<file path="src/rtl/rom_sweep_reader.sv">
// rom_sweep_reader: V1-V4 bipolar PROM reader with auto sweep and manual stepping.
// Optional double read with mismatch flag: ROM_READER_DOUBLE_READ_EN.
module rom_sweep_reader #(
  parameter int DATA_WIDTH = 8,
  parameter int ADDRESS_WIDTH = 9,
  parameter int SETTLE_CYCLES = 4,
  parameter logic [3:0] OP_IDLE = 4'b0000,
  parameter logic [3:0] OP_READ = 4'b1100
) (
  input  logic clk,
  input  logic reset_n,
  input  logic start,
  input  logic mode_manual,
  input  logic increment_address,
  input  logic decrement_address,
  input  logic [DATA_WIDTH-1:0] data_line_in,
  output logic [3:0] operation,
  output logic [ADDRESS_WIDTH-1:0] address_line,
  output logic [DATA_WIDTH-1:0] out_data,
  output logic [ADDRESS_WIDTH-1:0] out_address,
  output logic out_valid,
  input  logic out_ready,
  output logic out_mismatch,
  output logic busy,
  output logic done
);

  typedef enum logic [2:0] {
    S_IDLE,
    S_SETTLE,
    S_SAMPLE,
    S_HOLD,
    S_NEXT,
    S_SETTLE2,
    S_SAMPLE2
  } state_t;

  localparam logic [ADDRESS_WIDTH-1:0] ADDR_MAX = '1;
  localparam logic [ADDRESS_WIDTH-1:0] ADDR_ONE = ADDRESS_WIDTH'(1);
  localparam logic [7:0] CNT_LAST = 8'(SETTLE_CYCLES - 1);

  state_t state, state_nx;
  logic [ADDRESS_WIDTH-1:0] addr, addr_nx;
  logic [7:0] cnt;
  logic inc_q, dec_q;
  logic inc_edge, dec_edge;
  logic armed, manual;

  assign inc_edge = increment_address & ~inc_q;
  assign dec_edge = decrement_address & ~dec_q;

  assign operation = (state == S_IDLE) ? OP_IDLE : OP_READ;
  assign address_line = addr;
  assign busy = (state != S_IDLE);
  assign out_valid = (state == S_HOLD);

  always_comb begin
    state_nx = state;
    addr_nx = addr;
    done = 1'b0;
    unique case (state)
      S_IDLE: begin
        if (!mode_manual) begin
          if (start && armed) begin
            addr_nx = '0;
            state_nx = S_SETTLE;
          end
        end else if (inc_edge ^ dec_edge) begin
          addr_nx = inc_edge ? addr + ADDR_ONE : addr - ADDR_ONE;
          state_nx = S_SETTLE;
        end
      end
      S_SETTLE: begin
        if (cnt == CNT_LAST) state_nx = S_SAMPLE;
      end
      S_SAMPLE: begin
`ifdef ROM_READER_DOUBLE_READ_EN
        state_nx = S_SETTLE2;
`else
        state_nx = S_HOLD;
`endif
      end
      S_SETTLE2: begin
        if (cnt == CNT_LAST) state_nx = S_SAMPLE2;
      end
      S_SAMPLE2: state_nx = S_HOLD;
      S_HOLD: begin
        if (out_ready) state_nx = manual ? S_IDLE : S_NEXT;
      end
      S_NEXT: begin
        if (addr == ADDR_MAX) begin
          done = 1'b1;
          addr_nx = '0;
          state_nx = S_IDLE;
        end else begin
          addr_nx = addr + ADDR_ONE;
          state_nx = S_SETTLE;
        end
      end
      default: state_nx = S_IDLE;
    endcase
  end

  // Edge history tracks the inputs even in reset, so a level held
  // across reset release is not mistaken for a fresh step.
  always_ff @(posedge clk) begin
    inc_q <= increment_address;
    dec_q <= decrement_address;
    if (reset_n) begin
      state <= S_IDLE;
      addr <= '0;
      cnt <= '0;
      armed <= 1'b1;
      manual <= 1'b0;
      out_data <= '0;
      out_address <= '0;
    end else begin
      state <= state_nx;
      addr <= addr_nx;
      if (state_nx != state) cnt <= '0;
      else cnt <= cnt + 8'd1;
      if (state == S_IDLE) begin
        manual <= mode_manual;
        if (!start) armed <= 1'b1;
        else if (!mode_manual) armed <= 1'b0;
      end
      if (state == S_SAMPLE) begin
        out_data <= data_line_in;
        out_address <= addr;
      end
    end
  end

`ifdef ROM_READER_DOUBLE_READ_EN
  always_ff @(posedge clk) begin
    if (reset_n) out_mismatch <= 1'b0;
    else if (state == S_SAMPLE2) out_mismatch <= (data_line_in != out_data);
  end
`else
  assign out_mismatch = 1'b0;
`endif

endmodule
</file>
<file path="config.mk">
export PLATFORM = ihp-sg13g2
export DESIGN_NAME = rom_sweep_reader
export DESIGN_NICKNAME = d
export VERILOG_FILES = /design/src/rtl/rom_sweep_reader.sv
export SDC_FILE = /design/constraint.sdc
export NUM_CORES = 1
export LEC_CHECK = 0
export BUFFER_PORTS_ARGS = -buffer_cell sg13g2_buf_4
export CAP_MARGIN = 25
export CORE_MARGIN = 22
export CORE_UTILIZATION = 55
export DETAILED_ROUTE_END_ITERATION = 8
export PLACE_DENSITY = 0.87
export SETUP_SLACK_MARGIN = 0.2
export SLEW_MARGIN = 15
export SYNTH_ARGS = -nofsm -noshare
export SYNTH_HDL_FRONTEND = slang
export SYNTH_SLANG_ARGS = --single-unit
</file>
<file path="constraint.sdc">
create_clock -name clk -period 1.7 [get_ports clk]
set_input_delay 0.425 -clock clk [delete_from_list [all_inputs] [get_ports clk]]
set_output_delay 0.425 -clock clk [all_outputs]
set_load 0.05 [all_outputs]
</file>
==> impl_metrics.ini, run 1 <==
[floorplan]
die_w_microns = 130.5
start_util = 0.5754
ios = 49
num_rows = 22
die_area_sq_mm = 0.01702
taps = 0
fp.coreArea_sq_mm = 0.007145
die_h_microns = 130.5

[pwr]
power_density_mw_per_mm2 = 407.4
pwr-share-clk = 0.194
pwr-share-seq = 0.635
p_switching_mw = 0.4790
internal_power_mw = 1.729
pwr-share-comb = 0.171
p_leak_nw = 141.8
peakVddDrop_mv = 3.094
swShare = 0.2169

[detailed_routing]
wl_mm = 8.136
dr_wl_metal4_microns = 318
metal2_length_mm = 4.612
post_drt_wl_per_cell_microns = 21.02
drcViolationCount = 0
drt_iter0_drc = 120
final_antenna_net_count = 0
first_pass_iters = 4
via_count = 2100
dr_wl_metal3_mm = 3.205
viasPerCell = 5.426

[timing]
final_hold_viol_count = 0
skew_ps = 6.959
setup_viol_count_final = 0
layout_min_cycle_time_ps = 1611
slew_violations = 0
slew_headroom = 0.8443
drv_fanout = 0
tightest_slew_ps = 390.5
rsz0062_at_grt = true
finalCritPeriodShare = 0.9479
setup_ws_ps = 88.56
max_freq_mhz = 620.6
holdWs_ps = 283.8

[global_route]
globalRouteOverflowTotal = 0
grt_pass1_vias = 2060
use_metal4 = 0
grt_use_metal3 = 0.09213
grtUsagemetal2 = 0.1831
grt_pass1_wl_mm = 12.77
grt.busiest_layer = Metal2
grt_max_degree = 9
grt_usage = 0.06591
antenna_found_initial = 0

[clock_network]
cts_hold_buf = 0
cts_sinks = 41
root_buffer = buf_4
clk_latency_ps = 230
cts_buffers = 9
path_clk_slew_ps = 50
cts_tree = built
h-tree-depth = 3
cts_buffer_depth = 2

[cells_and_area]
multiInputGateArea_sq_mm = 0.001927
post_route_cells_drive_above_1_share = 0.1809
antenna_cells = 0
finalInstanceArea_sq_mm = 0.005420
syn_to_final_growth_pct = 31.82
regArea_sq_mm = 0.002019
fillerInstances = 312
fin_cells = 387
nets = 397

[placement]
placed_cell_area_sq_mm = 0.005064
place_inst = 348
place_ws_ps = 113.6
dp_hpwl_mm = 6.148
routabilityCongestion = 0.5330
portBuffers = 45

[outcome]
status = completed

[synthesis]
ys_warn_count = 1
synth_seq_cells = 41
synthCells = 263
syn_avg_cell_area_sq_um = 15.63
ys_seq_area_frac = 0.4885
yosysUniqueCellTypes = 30
syn_area_sq_mm = 0.004111

[setup_path]
required_ps = 1270
cpMaxStageDelayCell = dfrbpq_2
critical_path_depth = 7
ff2ff_path_depth = 16
worstPathCellList = nand3_1 -> buf_1 -> nor3_2 -> nand4_1 -> buf_2 -> nor3_2 -> buf_8
arrival_ps = 1190
cp-end-kind = primary output
critPathLaunchType = flop
cp_common_cell = nor3_2
critPathBufInv = 3
critPathMaxStageDelay_ps = 200
path_delay_family = simple AND/OR/NAND/NOR gates
criticalPathCategory = flop to primary output
crit_fanout = 2

[hold_path]
hp-class = input pin to flop
min_delay_path_depth = 1

[run]
cap_violations = 0
## cells by family (layout without fill, tap and decap cells)
family	after synthesis	count (layout)	synth area share
and+or+nand+nor	126	126	0.2604
AOI/OAI and AO/OA	45	45	0.1059
DFF	41	41	0.4885
buffers and inverters	25	107	0.04457
muxes	14	14	0.06178
xor gates and xnor gates	10	10	0.03531
other	2	44	0.003531
## layout by cell type (no fill, tap or decap), drive strengths merged
cell / synthesis / routed
a21o: 2 / 2
a21oi: 31 / 31
a221oi: 3 / 3
a22oi: 2 / 2
and2: 7 / 7
and4: 1 / 1
buf: 16 / 91
dfrbpq: 41 / 41
inv: 9 / 16
mux2: 14 / 14
nand2: 46 / 46
nand2b: 5 / 5
nand3: 7 / 7
nand3b: 1 / 1
nand4: 4 / 4
nor2: 30 / 30
nor2b: 3 / 3
nor3: 10 / 10
o21ai: 7 / 7
or2: 5 / 5
or3: 5 / 5
or4: 2 / 2
tiehi: 1 / 41
tielo: 1 / 3
xnor2: 3 / 3
xor2: 7 / 7
## synthesized netlist by cell type (all sizes together)
cell | n | area [sq um]
a21o | 2 | 25.40
and4 | 1 | 14.52
inv | 9 | 48.99
tielo | 1 | 7.258
xnor2 | 3 | 43.55
nand4 | 4 | 43.55
or2 | 5 | 45.36
a22oi | 2 | 21.70
nor2 | 30 | 217.7
dfrbpq | 41 | 2009
nand3 | 7 | 63.50
tiehi | 1 | 7.258
nand3b | 1 | 12.70
a221oi | 3 | 43.55
nor2b | 3 | 27.22
or3 | 5 | 63.50
xor2 | 7 | 101.6
and2 | 7 | 63.50
a21oi | 31 | 281.2
nand2 | 46 | 333.8
o21ai | 7 | 63.50
mux2 | 14 | 254.0
buf | 16 | 134.3
nand2b | 5 | 50.80
or4 | 2 | 29.03
nor3 | 10 | 105.2
## flip-flops by register name, summed over array words and instances (netlist names)
signal,flops
armed,1
state,3
address_line,9
inc_q,1
dec_q,1
manual,1
out_address,9
cnt,8
out_data,8
## what timing repair did
action | in CTS | in global routing
pin swaps | 4 | 4
setup endpoints to repair | 1 | 7
setup buffers | 17 | 6
gates resized for setup | 2 | 1
## worst paths after layout
check / end / startpoint / slack, ps
max reg2reg: address_line[5] / address_line[4] / 100
min: dec_q / decrement_address / 280
min reg2reg: out_data[2] / out_data[2] / 300
max: done / address_line[4] / 90
## per-stage QoR
| stage | setup TNS [ps] | power [mW] | util |
|---|---|---|---|
| 2_1_floorplan | 0 | 1.672 | - |
| 3_3_place_gp | 0 | 1.771 | 0.7087 |
| 3_5_place_dp | 0 | 1.780 | 0.7087 |
| 4_1_cts | 0 | 2.209 | 0.7517 |
| 5_1_grt | -10.44 | 2.289 | 0.7585 |
| 6_report | 0 | 2.208 | 0.7585 |
## power groups by stage
stage	sequential, mW	clock, mW	combinational, mW
after global placement	1.42	0	0.349
after floorplan	1.46	0	0.214
after global routing	1.41	0.479	0.405
final	1.40	0.428	0.378
after CTS	1.40	0.441	0.367
after detailed placement	1.42	0	0.357
## metal layers
metal   part of all wire  vias to the layer above
Metal2              0.57                      925
Metal4             0.039                        0
Metal5                 0                        -
Metal3              0.39                       62
Metal1                 -                     1113
## layout make-up
cell class / count / share of cell area
Clock buffer: 9 / 0.02410
Clock inverter: 7 / 0.007030
Inverter: 9 / 0.009039
Multi-Input combinational cell: 195 / 0.3555
Sequential cell: 41 / 0.3726
Tie cell: 44 / 0.05892
Timing Repair Buffer: 82 / 0.1727
(Power assumes the default switching activity.)
==> inputs of run 2 (changes only) <==
--- a/config.mk
+++ b/config.mk
@@ -11,6 +11,7 @@
 export CORE_UTILIZATION = 55
 export DETAILED_ROUTE_END_ITERATION = 8
 export PLACE_DENSITY = 0.87
+export RECOVER_POWER = 50
 export SETUP_SLACK_MARGIN = 0.2
 export SLEW_MARGIN = 15
 export SYNTH_ARGS = -nofsm -noshare
==> run 2 against run 1 <==
- largest power group unchanged
- via count increased by 0.14%
- hold slack improved by 15 ps
- first-iteration DRC count increased by 26%
- clock skew about the same
==> impl_metrics.ini, run 2 (synthesis results as in run 1) <==
[outcome]
status = completed

[detailed_routing]
wl_mm = 8.132
drt_iter0_drc = 151
viasPerCell = 5.434
final_antenna_net_count = 0
first_pass_iters = 4
post_drt_wl_per_cell_microns = 21.01
via_count = 2103
drcViolationCount = 0

[floorplan]
die_w_microns = 130.5
taps = 0
die_area_sq_mm = 0.01702
ios = 49
start_util = 0.5754
num_rows = 22
fp.coreArea_sq_mm = 0.007145
die_h_microns = 130.5

[placement]
portBuffers = 45
routabilityCongestion = 0.5330
dp_hpwl_mm = 6.148
placed_cell_area_sq_mm = 0.005064
place_ws_ps = 113.6

[global_route]
globalRouteOverflowTotal = 0
antenna_found_initial = 0
grt_pass1_vias = 2060
grt_usage = 0.06591
grt_max_degree = 9
grt_pass1_wl_mm = 12.77

[setup_path]
cp-end-kind = primary output
critPathLaunchType = flop
required_ps = 1270
crit_fanout = 2
criticalPathCategory = flop to primary output
arrival_ps = 1190

[clock_network]
h-tree-depth = 3
clk_latency_ps = 230
root_buffer = buf_4
cts_tree = built
cts_buffers = 9
cts_buffer_depth = 2
cts_sinks = 41
cts_hold_buf = 0
path_clk_slew_ps = 40

[pwr]
power_density_mw_per_mm2 = 418.4
p_leak_nw = 146.3
peakVddDrop_mv = 3.198

[timing]
setup_ws_ps = 89.95
holdWs_ps = 298.4
finalSetupTns_ps = 0
setup_viol_count_final = 0
max_freq_mhz = 621.1
layout_min_cycle_time_ps = 1610
tightest_slew_ps = 382.9
finalCritPeriodShare = 0.9471
slew_violations = 0
skew_ps = 6.880
final_hold_viol_count = 0
rsz0062_at_grt = true
drv_fanout = 0
slew_headroom = 0.8473

[cells_and_area]
nets = 397
syn_to_final_growth_pct = 27.41
antenna_cells = 0
finish.utilization = 0.7331
post_route_cells_drive_above_1_share = 0.1137
layout_commonest_cell = buf_1
finalInstanceArea_sq_mm = 0.005238
layout_common_cells = 58 x buf_1, 45 x nand2_1, 41 x tiehi

[run]
cap_violations = 0

[hold_path]
hp-class = flop to flop
==> run 2: routing by layer <==
metal / track usage / wire length [microns] / vias to the layer above
Metal1: - / - / 1115
Metal2: 0.1831 / 4545 / 918
Metal3: 0.09213 / 3217 / 70
Metal4: 0 / 370 / 0
Metal5: 0 / 0 / -
==> run 2: stage by stage <==
stage / total power [mW] / std cells
floorplan: 1.672 / 305
global placement: 1.771 / 348
detailed placement: 1.780 / 348
CTS: 2.209 / 381
global route: 2.274 / 387
finish: 2.191 / 387
==> run 2: cell type report <==
class / count / area (sq um)
repair buffers: 82 / 762.0
tie cells: 44 / 319.3
flip-flops and latches: 41 / 2019
multi-input cells: 195 / 1920
clock buffers: 9 / 130.6
fillers: 330 / 1907
clock inverters: 7 / 38.10
inverters: 9 / 48.99
==> run 2: critical path, stage by stage, from the launching register on <==
cell and delay (ps):
dfrbpq_2 200, nand3_1 100, buf_1 100, nor3_2 110, nand4_1 130, buf_2 110
nor3_2 90, buf_8 120
==> run 2: report_power, final <==
| group | internal, mW | total, mW | switching (mW) |
|---|---|---|---|
| sequential | 1.36 | 1.40 | 0.0374 |
| combinational | 0.146 | 0.364 | 0.219 |
| clock | 0.207 | 0.427 | 0.220 |
==> run 2: worst paths after layout <==
kind | startpoint | to | slack, ps | cells past startpoint
min reg2reg | out_data[2] | out_data[2] | 300 | 2
max | address_line[4] | done | 90 | 7
max reg2reg | address_line[4] | address_line[5] | 90 | 16
min | out_data[2] | out_data[2] | 300 | 2
==> run 2: timing repair <==
action	4_1_cts	5_1_grt
pin swaps	4	4
gates resized for setup	2	1
setup buffers	17	6
setup endpoints to repair	1	7
==> inputs of run 3 (changes only) <==
==> constraint.sdc (replaced) <==
create_clock -name clk -period 1.7 [get_ports clk]
set_input_delay 0.17 -clock clk [delete_from_list [all_inputs] [get_ports clk]]
set_output_delay 0.17 -clock clk [all_outputs]
set_load 0.05 [all_outputs]
==> run 3 against run 2 <==
- largest power group unchanged
- flip-flop and latch count unchanged
- largest cell class unchanged
- hold slack worse by 240 ps
- worst setup slack better by 220 ps
- first-iteration DRC count down 38%
- global-route usage down 0.13 points
==> impl_metrics.ini, run 3 (synthesis results as in run 1) <==
[floorplan]
die_h_microns = 130.5
num_rows = 22
fp.coreArea_sq_mm = 0.007145
die_area_sq_mm = 0.01702
die_w_microns = 130.5
start_util = 0.5754
taps = 0
ios = 49

[clock_network]
root_buffer = buf_4
cts_sinks = 41
cts_buffers = 9
cts_buffer_depth = 2
h-tree-depth = 3
clk_latency_ps = 230
cts_tree = built
path_clk_slew_ps = 50

[global_route]
antenna_found_initial = 0
grt_max_degree = 9
globalRouteOverflowTotal = 0
grt_pass1_vias = 1963
grt_pass1_wl_mm = 12.46
grt_usage = 0.06456

[setup_path]
worstPathCellList = nand3_1 -> nor3_2 -> nand4_1 -> nor3_2 -> buf_4
cp-end-kind = primary output
path_delay_family = simple AND/OR/NAND/NOR gates
arrival_ps = 1220
ff2ff_path_depth = 6
critical_path_depth = 5
critPathLaunchType = flop
required_ps = 1530
cp_common_cell = nor3_2
critPathMaxStageDelay_ps = 240
critPathBufInv = 1
crit_fanout = 5
cpMaxStageDelayCell = dfrbpq_1
criticalPathCategory = flop to primary output

[detailed_routing]
via_count = 1976
first_pass_iters = 4
final_antenna_net_count = 0
viasPerCell = 5.414
drt_iter0_drc = 93
post_drt_wl_per_cell_microns = 21.40
wl_mm = 7.812
drcViolationCount = 0

[timing]
finalCritPeriodShare = 0.8171
rsz0062_at_grt = false
slew_headroom = 0.8133
slew_violations = 0
final_hold_viol_count = 0
skew_ps = 6.386
setup_viol_count_final = 0
drv_fanout = 0
max_freq_mhz = 719.9
finalSetupTns_ps = 0
tightest_slew_ps = 468.2
layout_min_cycle_time_ps = 1389

[run]
cap_violations = 0

[cells_and_area]
antenna_cells = 0
post_route_cells_drive_above_1_share = 0.08767
fillerInstances = 383
finish.utilization = 0.7042
layout_common_cells = 46 x nand2_1, 41 x tiehi, 41 x buf_1
nets = 375
layout_commonest_cell = nand2_1
syn_to_final_growth_pct = 22.37

[placement]
routabilityCongestion = 0.5272
dp_hpwl_mm = 6.128
portBuffers = 45

[pwr]
p_leak_nw = 147.9
power_density_mw_per_mm2 = 432.4
peakVddDrop_mv = 3.315

[hold_path]
hp-class = input pin to flop
min_delay_path_depth = 1

[outcome]
status = completed
[run 3: cell types whose count changed in the layout (fill, tap and decap cells not counted), sizes merged]
cell	before	now
buf	90	67
dlygate4sd3	0	1
[run 3: worst paths after layout]
| kind | from | end | slack [ps] |
|---|---|---|---|
| worst max register to register | state[0] | address_line[8] | 350 |
| worst min-delay path | increment_address | inc_q | 60 |
| worst min register to register | out_data[2] | out_data[2] | 300 |
| worst max-delay path | address_line[2] | done | 310 |
[run 3: power breakdown]
| part | total (mW) | switching, mW | internal (mW) |
|---|---|---|---|
| clock | 0.432 | 0.225 | 0.207 |
| sequential | 1.40 | 0.0401 | 1.36 |
| combinational | 0.343 | 0.208 | 0.134 |
[run 3: cell type report]
class / instances / area, sq um / area share
clock buffer: 9 / 130.6 / 0.02596
clock inverter: 7 / 38.10 / 0.007573
inverter: 9 / 48.99 / 0.009737
multi-input combinational: 195 / 1905 / 0.3787
sequential: 41 / 2014 / 0.4003
tie: 44 / 319.3 / 0.06347
timing repair buffer: 60 / 575.2 / 0.1143
[run 3: what timing repair did]
item	4_1_cts	5_1_grt
resized for setup	1	3
hold buffers	0	1
pin swaps	0	1
setup buffers	0	1
endpoints found under the setup margin	1	1
endpoints found under the hold margin	0	1
[run 3: through the flow]
| stage | power [mW] | instance area (sq um) | hold slack (ps) | setup slack, ps | cells |
|---|---|---|---|---|---|
| 4_1_cts | 2.207 | 5213 | 17.04 | 211.1 | 363 |
| 3_3_place_gp | 1.765 | 5037 | 265.7 | 393.6 | 347 |
| 5_1_grt | 2.264 | 5031 | 27.10 | 191.9 | 365 |
| 3_5_place_dp | 1.773 | 5037 | 266.5 | 342.2 | 347 |
| 2_1_floorplan | 1.667 | 4424 | 202.2 | 310.3 | 305 |
| 6_report | 2.176 | 5031 | 59.74 | 310.9 | 365 |
[run 3: routing by layer]
layer | wire, microns | track usage | vias to the layer above
Metal5 | 49 | 0 | -
Metal4 | 182 | 0 | 5
Metal3 | 3143 | 0.09152 | 38
Metal2 | 4436 | 0.1777 | 864
Metal1 | - | - | 1069
